==> config.mk <==
export PLATFORM = asap7
export DESIGN_NAME = atmega_exint
export DESIGN_NICKNAME = d
export VERILOG_FILES = /design/src/rtl/atmega_exint.sv
export SDC_FILE = /design/constraint.sdc
export NUM_CORES = 1
export LEC_CHECK = 0
export BUFFER_PORTS_ARGS = -buffer_cell BUFx2_ASAP7_75t_R
export CAP_MARGIN = 20
export CELL_PAD_IN_SITES_DETAIL_PLACEMENT = 1
export CELL_PAD_IN_SITES_GLOBAL_PLACEMENT = 1
export CORE_ASPECT_RATIO = 1.25
export CORE_MARGIN = 1
export CORE_UTILIZATION = 40
export CORNER = TC
export CTS_CLUSTER_DIAMETER = 30
export DETAILED_ROUTE_END_ITERATION = 16
export PLACE_DENSITY = 0.81
export RECOVER_POWER = 50
export SLEW_MARGIN = 10
export SYNTH_ARGS = -nofsm -noshare
export SYNTH_HDL_FRONTEND = slang
export SYNTH_SLANG_ARGS = --single-unit
==> constraint.sdc <==
# times in ps, capacitances in fF
create_clock -name clk_i -period 569 [get_ports clk_i]
set_clock_uncertainty 20 [all_clocks]
set_input_delay 56.9 -clock clk_i [delete_from_list [all_inputs] [get_ports clk_i]]
set_output_delay 56.9 -clock clk_i [all_outputs]
set_load 3 [all_outputs]
==> src/rtl/atmega_exint.sv <==
// ATmega INTn / pin-change interrupt controller: inputs pass through two sync flops, and flags set two edges after an input change.
// Register reads are combinational; flag set wins over a same-cycle ack or write-1 clear. There is no backpressure.
module atmega_exint #(
  parameter int                    BUS_ADDR_DATA_LEN = 8,
  parameter int                    PORT_WIDTH        = 8,
  parameter int                    EXT_WIDTH         = 2,
  parameter int                    EICRA_ADDR        = 'h69,
  parameter int                    EIMSK_ADDR        = 'h3D,
  parameter int                    EIFR_ADDR         = 'h3C,
  parameter int                    PCICR_ADDR        = 'h68,
  parameter int                    PCIFR_ADDR        = 'h3B,
  parameter int                    PCMSK_ADDR        = 'h6B,
  parameter logic [PORT_WIDTH-1:0] PINMASK           = 'hFF
) (
  input  logic                         clk_i,
  input  logic                         rst_i,
  input  logic [BUS_ADDR_DATA_LEN-1:0] addr_i,
  input  logic                         wr_i,
  input  logic                         rd_i,
  input  logic [7:0]                   bus_i,
  output logic [7:0]                   bus_o,
  input  logic [PORT_WIDTH-1:0]        io_i,
  input  logic [EXT_WIDTH-1:0]         int_i,
  output logic [EXT_WIDTH-1:0]         int_req_o,
  input  logic [EXT_WIDTH-1:0]         int_ack_i,
  output logic                         pcint_req_o,
  input  logic                         pcint_ack_i
);

  localparam logic [BUS_ADDR_DATA_LEN-1:0] A_EICRA = BUS_ADDR_DATA_LEN'(EICRA_ADDR);
  localparam logic [BUS_ADDR_DATA_LEN-1:0] A_EIMSK = BUS_ADDR_DATA_LEN'(EIMSK_ADDR);
  localparam logic [BUS_ADDR_DATA_LEN-1:0] A_EIFR  = BUS_ADDR_DATA_LEN'(EIFR_ADDR);
  localparam logic [BUS_ADDR_DATA_LEN-1:0] A_PCICR = BUS_ADDR_DATA_LEN'(PCICR_ADDR);
  localparam logic [BUS_ADDR_DATA_LEN-1:0] A_PCIFR = BUS_ADDR_DATA_LEN'(PCIFR_ADDR);
  localparam logic [BUS_ADDR_DATA_LEN-1:0] A_PCMSK = BUS_ADDR_DATA_LEN'(PCMSK_ADDR);

  logic [PORT_WIDTH-1:0]  r_io_s1, r_io_s2, r_io_prev;
  logic [EXT_WIDTH-1:0]   r_int_s1, r_int_s2, r_int_prev;
  logic [1:0]             r_arm;
  logic [2*EXT_WIDTH-1:0] r_eicra;
  logic [EXT_WIDTH-1:0]   r_eimsk, r_eifr;
  logic                   r_pcicr, r_pcifr;
  logic [PORT_WIDTH-1:0]  r_pcmsk;

  logic                   w_armed;
  logic                   w_wr_eicra, w_wr_eimsk, w_wr_eifr, w_wr_pcicr, w_wr_pcifr, w_wr_pcmsk;
  logic [EXT_WIDTH-1:0]   w_int_rise, w_int_fall, w_int_set, w_int_clr;
  logic [PORT_WIDTH-1:0]  w_io_edge;
  logic                   w_pc_set, w_pc_clr;

  assign w_armed    = (r_arm == 2'd3);
  assign w_wr_eicra = wr_i && (addr_i == A_EICRA);
  assign w_wr_eimsk = wr_i && (addr_i == A_EIMSK);
  assign w_wr_eifr  = wr_i && (addr_i == A_EIFR);
  assign w_wr_pcicr = wr_i && (addr_i == A_PCICR);
  assign w_wr_pcifr = wr_i && (addr_i == A_PCIFR);
  assign w_wr_pcmsk = wr_i && (addr_i == A_PCMSK);

  assign w_int_rise = r_int_s2 & ~r_int_prev;
  assign w_int_fall = ~r_int_s2 & r_int_prev;
  assign w_io_edge  = r_io_s2 ^ r_io_prev;

  assign w_int_clr  = int_ack_i | (w_wr_eifr ? bus_i[EXT_WIDTH-1:0] : '0);
  assign w_pc_set   = w_armed && |(w_io_edge & r_pcmsk & PINMASK);
  assign w_pc_clr   = pcint_ack_i | (w_wr_pcifr & bus_i[0]);

  // Level mode bypasses the flag and requests straight from the synchronized pin.
  always_comb begin
    w_int_set = '0;
    int_req_o = '0;
    for (int n = 0; n < EXT_WIDTH; n++) begin
      case (r_eicra[2*n +: 2])
        2'b00: int_req_o[n] = r_eimsk[n] & ~r_int_s2[n];
        2'b01: begin
          w_int_set[n] = w_armed & (w_int_rise[n] | w_int_fall[n]);
          int_req_o[n] = r_eimsk[n] & r_eifr[n];
        end
        2'b10: begin
          w_int_set[n] = w_armed & w_int_fall[n];
          int_req_o[n] = r_eimsk[n] & r_eifr[n];
        end
        default: begin
          w_int_set[n] = w_armed & w_int_rise[n];
          int_req_o[n] = r_eimsk[n] & r_eifr[n];
        end
      endcase
    end
  end

  assign pcint_req_o = r_pcicr & r_pcifr;

  always_ff @(posedge clk_i) begin
    if (!rst_i) begin
      r_io_s1    <= io_i;
      r_io_s2    <= io_i;
      r_io_prev  <= io_i;
      r_int_s1   <= int_i;
      r_int_s2   <= int_i;
      r_int_prev <= int_i;
      r_arm      <= 2'd0;
      r_eicra    <= '0;
      r_eimsk    <= '0;
      r_eifr     <= '0;
      r_pcicr    <= 1'b0;
      r_pcifr    <= 1'b0;
      r_pcmsk    <= '0;
    end else begin
      r_io_s1    <= io_i;
      r_io_s2    <= r_io_s1;
      r_io_prev  <= r_io_s2;
      r_int_s1   <= int_i;
      r_int_s2   <= r_int_s1;
      r_int_prev <= r_int_s2;
      if (!w_armed) r_arm <= r_arm + 2'd1;
      if (w_wr_eicra) r_eicra <= bus_i[2*EXT_WIDTH-1:0];
      if (w_wr_eimsk) r_eimsk <= bus_i[EXT_WIDTH-1:0];
      if (w_wr_pcicr) r_pcicr <= bus_i[0];
      if (w_wr_pcmsk) r_pcmsk <= bus_i[PORT_WIDTH-1:0] & PINMASK;
      r_eifr  <= (r_eifr & ~w_int_clr) | w_int_set;
      r_pcifr <= (r_pcifr & ~w_pc_clr) | w_pc_set;
    end
  end

  always_comb begin
    bus_o = 8'h00;
    if (rd_i && rst_i) begin
      if      (addr_i == A_EICRA) bus_o = 8'(r_eicra);
      else if (addr_i == A_EIMSK) bus_o = 8'(r_eimsk);
      else if (addr_i == A_EIFR)  bus_o = 8'(r_eifr);
      else if (addr_i == A_PCICR) bus_o = 8'(r_pcicr);
      else if (addr_i == A_PCIFR) bus_o = 8'(r_pcifr);
      else if (addr_i == A_PCMSK) bus_o = 8'(r_pcmsk);
    end
  end

endmodule

==> flow_metrics.env, run 1 <==
export IMPL_p_clk_share_pct=26.4
export IMPL_outcome="complete, no violations"
export IMPL_cts_buffer_depth=2
export IMPL_p_seq_share_pct=59.8
export IMPL_multi_input_area_um2=15.3
export IMPL_rows=36
export IMPL_crit_start="addr_i[3]"
export IMPL_syn_area_um2=31.9
export IMPL_rsz0062_at_grt="false"
export IMPL_layout_drive_gt1_share_pct=41.3
export IMPL_reg2reg_from="r_eicra[3]$_SDFFE_PN0P_"
export IMPL_cts_buffers=5
export IMPL_ys_types=27
export IMPL_io_buffers=43
export IMPL_slew_viol_final=0
export IMPL_fillers=538
export IMPL_ant_nets=0
export IMPL_fmax_mhz=2820
export IMPL_drc=0
export IMPL_min_from="io_i[1]"
export IMPL_wl_per_cell_um=1.56
export IMPL_p_sw_uw=51.0
export IMPL_avgSynthCellArea_um2=0.140
export IMPL_worstSetupPathType="input port to primary output"
export IMPL_switching_share_pct=27.8
export IMPL_min_period_ps=354
export IMPL_die_y_um=12.0
export IMPL_dr_total_vias=2200
export IMPL_wl_m3_um=293
export IMPL_end_kind="primary output"
export IMPL_arrival_ps=277
export IMPL_regArea_um2=14.6
export IMPL_drt_wl_total_um=585
export IMPL_power_leakage_uw=0.0325
export IMPL_core_area_um2=77.2
export IMPL_grt_overflow=0
export IMPL_slew_headroom_pct=43.1
export IMPL_final_area_um2=39.4
export IMPL_hold_path_class="input port to flip-flop"
export IMPL_clk_latency_ps=59
export IMPL_io_pins=44
export IMPL_num_antenna_cells=0
export IMPL_die_w_um=9.98
export IMPL_dr_pass1_iters=3
export IMPL_cts_sinks=50
export IMPL_share_comb_of_total_power_pct=13.8
export IMPL_cp_start_kind="input port"
export IMPL_peakVddDrop_mv=1.20
export IMPL_initial_utilization_pct=41.3
export IMPL_grt_pass1_vias=2172
export IMPL_powerDensity_nw_per_um2=4650
export IMPL_grtUsageTotal_pct=6.38
export IMPL_hold_viol=0
export IMPL_h_tree_depth=2
export IMPL_dpl_instance_area_um2=36.3
export IMPL_cts_setup_buffers=0
export IMPL_timing_final_crit_share_pct=62.3
export IMPL_grt_max_degree=46
export IMPL_vias_per_cell=5.87
export IMPL_wl_m2_um=221
export IMPL_cts_tree="built"
export IMPL_tns_ps=0
export IMPL_route_m4_wl_um=42
export IMPL_cts_root_buf="BUFx2"
export IMPL_synth_net_count=261
export IMPL_routabilityCongestion=0.605
export IMPL_yosysSeqAreaShare_pct=45.7
export IMPL_worst_ep_required_time_ps=492
export IMPL_clkSlewWorstSetupHoldPaths_ps=49
export IMPL_dieArea_um2=120
export IMPL_crit_path_max_fanout=7
export IMPL_postSynthCellCount=228
export IMPL_hpwl_um=448
export IMPL_p_int_uw=132
export IMPL_drtIter0Drc=19
export IMPL_ctsResizeCount=0
export IMPL_setup_viol=0
export IMPL_final_net_count=335
export IMPL_area_delta_synth_final_pct=23.7
export IMPL_synth_seq_cells=50
export IMPL_grt_pass1_wl_um=978
export IMPL_tightest_slew_ps=182
export IMPL_drv_cap=0
export IMPL_yosys_warnings=1
-- power groups by stage --
stage | clock, uW | combinational (uW) | sequential (uW)
3_5_place_dp | 0 | 21.8 | 114
5_1_grt | 52.8 | 26.7 | 110
6_report | 48.4 | 25.3 | 110
4_1_cts | 49.7 | 24.4 | 110
3_3_place_gp | 0 | 21.5 | 114
2_1_floorplan | 0 | 15.7 | 114
-- worst max-delay path, stage by stage --
cell and delay [ps]:
BUFx2 14, INVx1 9, OR4x1 58, OR2x4 44
OR3x1 48, OAI21x1 18, BUFx2 26
-- routing by layer --
layer	part of all wire, %	global-route usage [%]	vias to the layer above
M2	38	12.8	1154
M7	0	0	-
M5	4.8	3.11	0
M1	-	-	933
M6	0	0	0
M4	7.2	2.28	28
M3	50	13.0	85
-- Yosys cell counts --
cell       n  area (um2)
AND2x2     5       0.437
AND3x1     4       0.350
AND4x1     3       0.306
AO21x1    10       0.875
AO32x1     1       0.117
AOI21x1   17        1.98
AOI22x1    1       0.146
BUFx12f    1       0.262
BUFx2      7       0.510
BUFx6f     1       0.146
DFFHQNx1  50        14.6
INVx1     23        1.01
INVx2      1      0.0583
NAND2x1   24        2.10
NOR2x1    15        1.31
NOR3x1     2       0.321
OA211x2   17        1.98
OA21x2     9       0.919
OAI21x1    4       0.467
OAI22x1    4       0.583
OR2x4      1       0.117
OR3x1      8       0.700
OR4x1      7       0.714
OR4x2      1       0.117
OR5x1      3       0.350
OR5x2      1       0.131
XNOR2x2    8        1.28
-- sequential cells by signal, indices dropped and copies added, names as in the netlist --
register,cells
r_io_prev,8
r_io_s1,8
r_io_s2,8
r_pcmsk,8
r_eicra,4
r_arm,2
r_eifr,2
r_eimsk,2
r_int_prev,2
r_int_s1,2
r_int_s2,2
r_pcicr,1
r_pcifr,1
-- through the flow --
stage | setup WS (ps) | std cells | power (uW) | hold slack (ps) | utilization [%]
5_1_grt | 206 | 375 | 190 | 0.0775 | 51.1
6_report | 215 | 375 | 183 | 4.98 | 51.1
3_3_place_gp | 223 | 335 | 136 | 27.3 | 47.0
3_5_place_dp | 221 | 335 | 136 | 27.9 | 47.0
2_1_floorplan | 264 | 228 | 130 | 26.3 | -
4_1_cts | 220 | 366 | 184 | 0.424 | 50.3
-- worst paths after layout --
path | end | slack (ps) | depth (start not counted)
max | bus_o[2] | 215 | 7
min | r_io_s1[1]$_DFF_P_ | 5 | 3
max reg2reg | r_eifr[1]$_SDFF_PN0_ | 352 | 4
min reg2reg | r_io_s2[7]$_DFF_P_ | 21 | 1
-- final cells by class --
| class | instances | area share, % |
|---|---|---|
| flip-flops and latches | 50 | 37.0 |
| multi-input cells | 145 | 38.8 |
| well taps | 72 | 5.33 |
| clock inverters | 3 | 1.26 |
| clock buffers | 5 | 0.925 |
| inverters | 24 | 2.66 |
| repair buffers | 76 | 14.1 |
-- logic make-up (layout without fill, tap and decap cells) --
kind of cell / count (synthesis) / after routing / share of synthesized area, %
simple gates: 74 / 74 / 21.8
compound gates: 63 / 63 / 22.2
flops: 50 / 50 / 45.7
buf+inv: 33 / 108 / 6.22
xor+xnor: 8 / 8 / 4.03
-- layout by cell type, fill, tap and decap left out, types with 9 or more instances in the layout --
cell type and instances:
BUFx2 81, DFFHQNx1 50, INVx1 24, NAND2x1 24, OA211x2 17, AOI21x1 17
NOR2x1 15, AO21x1 10, OA21x2 9
-- timing repair --
item / in CTS / in global routing
endpoints found under the setup margin: 0 / 0
endpoints found under the hold margin: 27 / 11
hold buffers: 23 / 9
No activity file was read; power rests on OpenSTA's default activity.
==> inputs of run 2 (changes only) <==
==> constraint.sdc (replaced) <==
# times in ps, capacitances in fF
create_clock -name clk_i -period 370 [get_ports clk_i]
set_clock_uncertainty 20 [all_clocks]
set_input_delay 37 -clock clk_i [delete_from_list [all_inputs] [get_ports clk_i]]
set_output_delay 37 -clock clk_i [all_outputs]
set_load 3 [all_outputs]
==> run 2 against run 1 <==
- final area grew 5.7%
- register-to-register slack worse by 200 ps
- clock-buffer cell count is 2 higher
- critical endpoint is now bus_o[7]
- largest cell class unchanged
==> flow_metrics.env, run 2 (synthesis gave the netlist of run 1 again) <==
export IMPL_place_ws_ps=61.8
export IMPL_cp_start_kind="input port"
export IMPL_routabilityCongestion=0.570
export IMPL_num_antenna_cells=0
export IMPL_cts_buffers=5
export IMPL_min_period_ps=316
export IMPL_rows=36
export IMPL_cts_tree="built"
export IMPL_crit_slowest_cell="OR4x1"
export IMPL_area_delta_synth_final_pct=30.7
export IMPL_grtUsageTotal_pct=6.70
export IMPL_r2r_cells=5
export IMPL_drc=0
export IMPL_core_area_um2=77.2
export IMPL_peakVddDrop_mv=2.20
export IMPL_grt_overflow=0
export IMPL_dr_total_vias=2315
export IMPL_io_buffers=43
export IMPL_hold_path_class="input port to flip-flop"
export IMPL_final_cell_mix="BUFx2, DFFHQNx1, INVx1, NAND2x1"
export IMPL_io_pins=44
export IMPL_grt_pass1_vias=2410
export IMPL_layout_drive_gt1_share_pct=45.1
export IMPL_clkSlewWorstSetupHoldPaths_ps=50
export IMPL_cts_sinks=50
export IMPL_rsz0062_at_grt="false"
export IMPL_vias_per_cell=5.85
export IMPL_drv_cap=0
export IMPL_cts_buffer_depth=2
export IMPL_tns_ps=0
export IMPL_dpl_instance_area_um2=36.3
export IMPL_cp_num_cells=7
export IMPL_reg2reg_from="r_eicra[1]$_SDFFE_PN0P_"
export IMPL_r2r_setup_slack_ps=156
export IMPL_die_w_um=9.98
export IMPL_setup_ws_ps=53.6
export IMPL_worst_ep_required_time_ps=313
export IMPL_slew_viol_final=0
export IMPL_cp_slowest_stage_delay_ps=58
export IMPL_initial_utilization_pct=41.3
export IMPL_h_tree_depth=2
export IMPL_multi_input_area_um2=15.3
export IMPL_r2r_end="r_eifr[0]$_SDFF_PN0_"
export IMPL_cts_root_buf="BUFx2"
export IMPL_cp_num_buf_inv=3
export IMPL_layout_commonest_cell="BUFx2"
export IMPL_total_power_uw=336
export IMPL_slew_headroom_pct=56.4
export IMPL_crit_path_max_fanout=7
export IMPL_power_leakage_uw=0.0352
export IMPL_setup_viol=0
export IMPL_crit_start="addr_i[3]"
export IMPL_regArea_um2=14.6
export IMPL_hpwl_um=466
export IMPL_die_y_um=12.0
export IMPL_end_kind="primary output"
export IMPL_outcome="complete, no violations"
export IMPL_powerDensity_nw_per_um2=8080
export IMPL_grt_max_degree=29
export IMPL_ant_nets=0
export IMPL_cp_common_cell="BUFx2"
export IMPL_arrival_ps=259
export IMPL_drt_wl_total_um=639
export IMPL_fmax_mhz=3160
export IMPL_wl_per_cell_um=1.61
export IMPL_cpLargestDelayFamily="simple AND/OR/NAND/NOR gates"
export IMPL_ctsResizeCount=0
export IMPL_grt_pass1_wl_um=1050
export IMPL_worstSetupPathType="input port to primary output"
export IMPL_fillers=555
export IMPL_path_cells="BUFx2 > INVx1 > OR4x1 > OR2x4 > OR3x1 > NOR2x1 > BUFx2"
export IMPL_final_net_count=356
export IMPL_final_area_um2=41.7
export IMPL_hold_viol=0
export IMPL_clk_latency_ps=59
export IMPL_timing_final_crit_share_pct=85.5
export IMPL_setup_worst_path_end="bus_o[7]"
export IMPL_tightest_slew_ps=140
export IMPL_dr_pass1_iters=4
export IMPL_dieArea_um2=120
export IMPL_drtIter0Drc=20
==> run 2: layer usage <==
layer	routed length [um]	vias up	part of all wire (%)	global-route usage [%]
M7	0	-	0	0
M6	0	0	0	0
M5	26	0	4.1	2.70
M4	45	23	7.0	2.39
M3	340	93	53	14.8
M2	227	1224	36	12.5
M1	-	975	-	-
==> run 2: worst min-delay path by stage <==
stage | startpoint | end | slack [ps] | depth (start not counted)
6_report | io_i[4] | r_io_s1[4]$_DFF_P_ | 3 | 4
5_1_grt | io_i[2] | r_io_s1[2]$_DFF_P_ | 0.1 | 4
4_1_cts | io_i[1] | r_io_s1[1]$_DFF_P_ | 0.8 | 4
3_5_place_dp | int_i[1] | r_int_s1[1]$_DFF_P_ | 24 | 1
3_3_place_gp | int_i[1] | r_int_s1[1]$_DFF_P_ | 24 | 1
2_1_floorplan | int_i[0] | r_int_s1[0]$_DFF_P_ | 6 | 0
==> run 2: cell type report <==
cell class | count | area share [%]
multi-input cells | 145 | 36.7
repair buffers | 97 | 17.0
clock buffers | 7 | 2.98
flip-flops and latches | 50 | 35.0
clock inverters | 1 | 0.770
well taps | 72 | 5.04
inverters | 24 | 2.52
==> run 2: through the flow <==
stage          cells  util, %  hold WS (ps)
3_3_place_gp     335     47.0          23.7
2_1_floorplan    228        -          6.39
3_5_place_dp     335     47.0          24.0
5_1_grt          396     54.0         0.147
6_report         396     54.0          3.05
4_1_cts          394     53.9         0.825
==> run 2: worst min-delay path, cell delays in order <==
cell and delay, ps:
BUFx2 15, BUFx2 17, BUFx2 17, BUFx2 18
==> run 2: timing repair <==
| item | CTS | global route |
|---|---|---|
| hold endpoints to repair | 48 | 2 |
| hold buffers | 51 | 2 |
| setup buffers | 0 | 0 |
==> run 2: where the power goes <==
part / switching, uW / internal (uW) / leakage, uW / total, uW
registers: 4.85 / 164 / 0.0113 / 169
logic: 19.4 / 23.3 / 0.0220 / 42.8
clock network: 55.6 / 69.4 / 0.00192 / 125
total: 79.9 / 256 / 0.0352 / 336
==> inputs of run 3 (changes only) <==
--- a/config.mk
+++ b/config.mk
@@ -10,7 +10,7 @@
 export CELL_PAD_IN_SITES_DETAIL_PLACEMENT = 1
 export CELL_PAD_IN_SITES_GLOBAL_PLACEMENT = 1
 export CORE_ASPECT_RATIO = 1.25
-export CORE_MARGIN = 1
+export CORE_MARGIN = 2
 export CORE_UTILIZATION = 40
 export CORNER = TC
 export CTS_CLUSTER_DIAMETER = 30
==> constraint.sdc (replaced) <==
# times in ps, capacitances in fF
create_clock -name clk_i -period 405 [get_ports clk_i]
set_clock_uncertainty 20 [all_clocks]
set_input_delay 40.5 -clock clk_i [delete_from_list [all_inputs] [get_ports clk_i]]
set_output_delay 40.5 -clock clk_i [all_outputs]
set_load 3 [all_outputs]
==> run 3 against run 2 <==
- via count is 1.8% lower
- critical endpoint is now bus_o[2]
- final area is 2.1% lower
- critical path depth stayed put
- global-route usage is 1.6 points lower
==> flow_metrics.env, run 3 (synthesis gave the netlist of run 1 again) <==
export IMPL_hpwl_um=514
export IMPL_cts_root_buf="BUFx2"
export IMPL_route_m4_wl_um=52
export IMPL_reg2reg_from="r_eicra[3]$_SDFFE_PN0P_"
export IMPL_holdWs_ps=3.54
export IMPL_h_tree_depth=2
export IMPL_switching_share_pct=28.7
export IMPL_crit_path_max_fanout=7
export IMPL_hold_path_class="input port to flip-flop"
export IMPL_final_cell_mix="BUFx2, DFFHQNx1, NAND2x1, INVx1"
export IMPL_fillers=535
export IMPL_setup_ws_ps=90.5
export IMPL_vias_per_cell=5.80
export IMPL_powerDensity_nw_per_um2=6510
export IMPL_io_pins=44
export IMPL_slew_headroom_pct=56.4
export IMPL_fmax_mhz=3180
export IMPL_p_seq_share_pct=58.1
export IMPL_hold_viol=0
export IMPL_worst_ep_required_time_ps=345
export IMPL_drtIter0Drc=63
export IMPL_p_int_uw=189
export IMPL_cts_buffers=5
export IMPL_final_util_pct=53.2
export IMPL_grtUsageTotal_pct=5.13
export IMPL_grt_max_degree=26
export IMPL_arrival_ps=254
export IMPL_cts_setup_buffers=0
export IMPL_dr_total_vias=2274
export IMPL_regArea_um2=14.6
export IMPL_num_antenna_cells=0
export IMPL_grt_pass1_vias=2335
export IMPL_ant_nets=0
export IMPL_core_area_um2=76.6
export IMPL_wl_m2_um=266
export IMPL_final_net_count=352
export IMPL_rows=36
export IMPL_grt_overflow=0
export IMPL_layout_commonest_cell="BUFx2"
export IMPL_drv_cap=0
export IMPL_layout_drive_gt1_share_pct=45.0
export IMPL_wl_m3_um=349
export IMPL_clkSlewWorstSetupHoldPaths_ps=56
export IMPL_multi_input_area_um2=15.3
export IMPL_r2r_end="r_eifr[1]$_SDFF_PN0_"
export IMPL_min_period_ps=314
export IMPL_ctsResizeCount=0
export IMPL_r2r_setup_slack_ps=189
export IMPL_slew_viol_final=0
export IMPL_power_leakage_uw=0.0338
export IMPL_die_y_um=14.0
export IMPL_worstSetupPathType="input port to primary output"
export IMPL_die_w_um=12.0
export IMPL_cts_sinks=50
export IMPL_peakVddDrop_mv=2.16
export IMPL_initial_utilization_pct=41.6
export IMPL_io_buffers=43
export IMPL_drc=0
export IMPL_rsz0062_at_grt="false"
export IMPL_end_kind="primary output"
export IMPL_r2r_cells=4
export IMPL_routabilityCongestion=0.571
export IMPL_dieArea_um2=168
export IMPL_setup_worst_path_end="bus_o[2]"
export IMPL_outcome="complete, no violations"
export IMPL_drt_wl_total_um=698
export IMPL_share_comb_of_total_power_pct=14.6
export IMPL_crit_start="addr_i[3]"
export IMPL_p_clk_share_pct=27.3
export IMPL_setup_viol=0
export IMPL_timing_final_crit_share_pct=77.6
export IMPL_p_sw_uw=76.1
export IMPL_cp_start_kind="input port"
export IMPL_ctsHoldBuffers=43
export IMPL_dr_pass1_iters=4
export IMPL_grt_pass1_wl_um=1120
export IMPL_wl_per_cell_um=1.78
export IMPL_tns_ps=0
export IMPL_area_delta_synth_final_pct=27.9
export IMPL_place_ws_ps=90.5
export IMPL_cts_buffer_depth=2
export IMPL_cts_tree="built"
export IMPL_tightest_slew_ps=140
export IMPL_clk_latency_ps=63
run 3: cell count changes in the layout (fill, tap and decap cells not counted), sizes merged:
cell  previous run  this run
BUF            104        98
INV             24        26
run 3: layout make-up:
| cell class | count | area share [%] |
|---|---|---|
| clock buffers | 5 | 0.894 |
| clock inverters | 3 | 1.39 |
| inverters | 24 | 2.61 |
| multi-input cells | 145 | 37.6 |
| flip-flops and latches | 50 | 35.8 |
| well taps | 72 | 5.15 |
| repair buffers | 93 | 16.6 |
run 3: layer usage:
metal	global-route usage, %	share of wire (%)	vias to the layer above
M7	0	0	-
M6	0	0	0
M5	1.88	4.2	0
M4	1.79	7.4	20
M3	11.0	50	103
M2	10.1	38	1184
M1	-	-	967
run 3: per-stage QoR:
stage	total power (uW)	std cells	instance area, um2
floorplan	182	228	31.9
global placement	191	336	36.4
detailed placement	191	336	36.4
CTS	266	387	40.4
global route	274	392	40.8
finish	265	392	40.8
run 3: worst min path at each step:
stage	startpoint	endpoint	slack, ps	depth (start not counted)
3_3_place_gp	int_i[1]	r_int_s1[1]$_DFF_P_	27	1
3_5_place_dp	int_i[1]	r_int_s1[1]$_DFF_P_	27	1
6_report	io_i[7]	r_io_s1[7]$_DFF_P_	4	4
2_1_floorplan	int_i[0]	r_int_s1[0]$_DFF_P_	10	0
5_1_grt	int_i[1]	r_int_s1[1]$_DFF_P_	0.3	4
4_1_cts	bus_i[4]	r_pcmsk[4]$_SDFFE_PN0P_	0.5	3
run 3: power by group through the flow:
| stage | logic, uW | clock network (uW) | registers [uW] |
|---|---|---|---|
| 2_1_floorplan | 22.1 | 0 | 160 |
| 3_3_place_gp | 30.4 | 0 | 160 |
| 3_5_place_dp | 30.9 | 0 | 161 |
| 4_1_cts | 37.8 | 73.8 | 154 |
| 5_1_grt | 40.8 | 78.4 | 155 |
| 6_report | 38.7 | 72.4 | 154 |
run 3: worst max-delay path, cell delays in order:
cell and delay (ps):
BUFx2 15, INVx2 7, OR4x2 56, OR2x4 41
OR3x1 47, OAI21x1 18, BUFx2 26
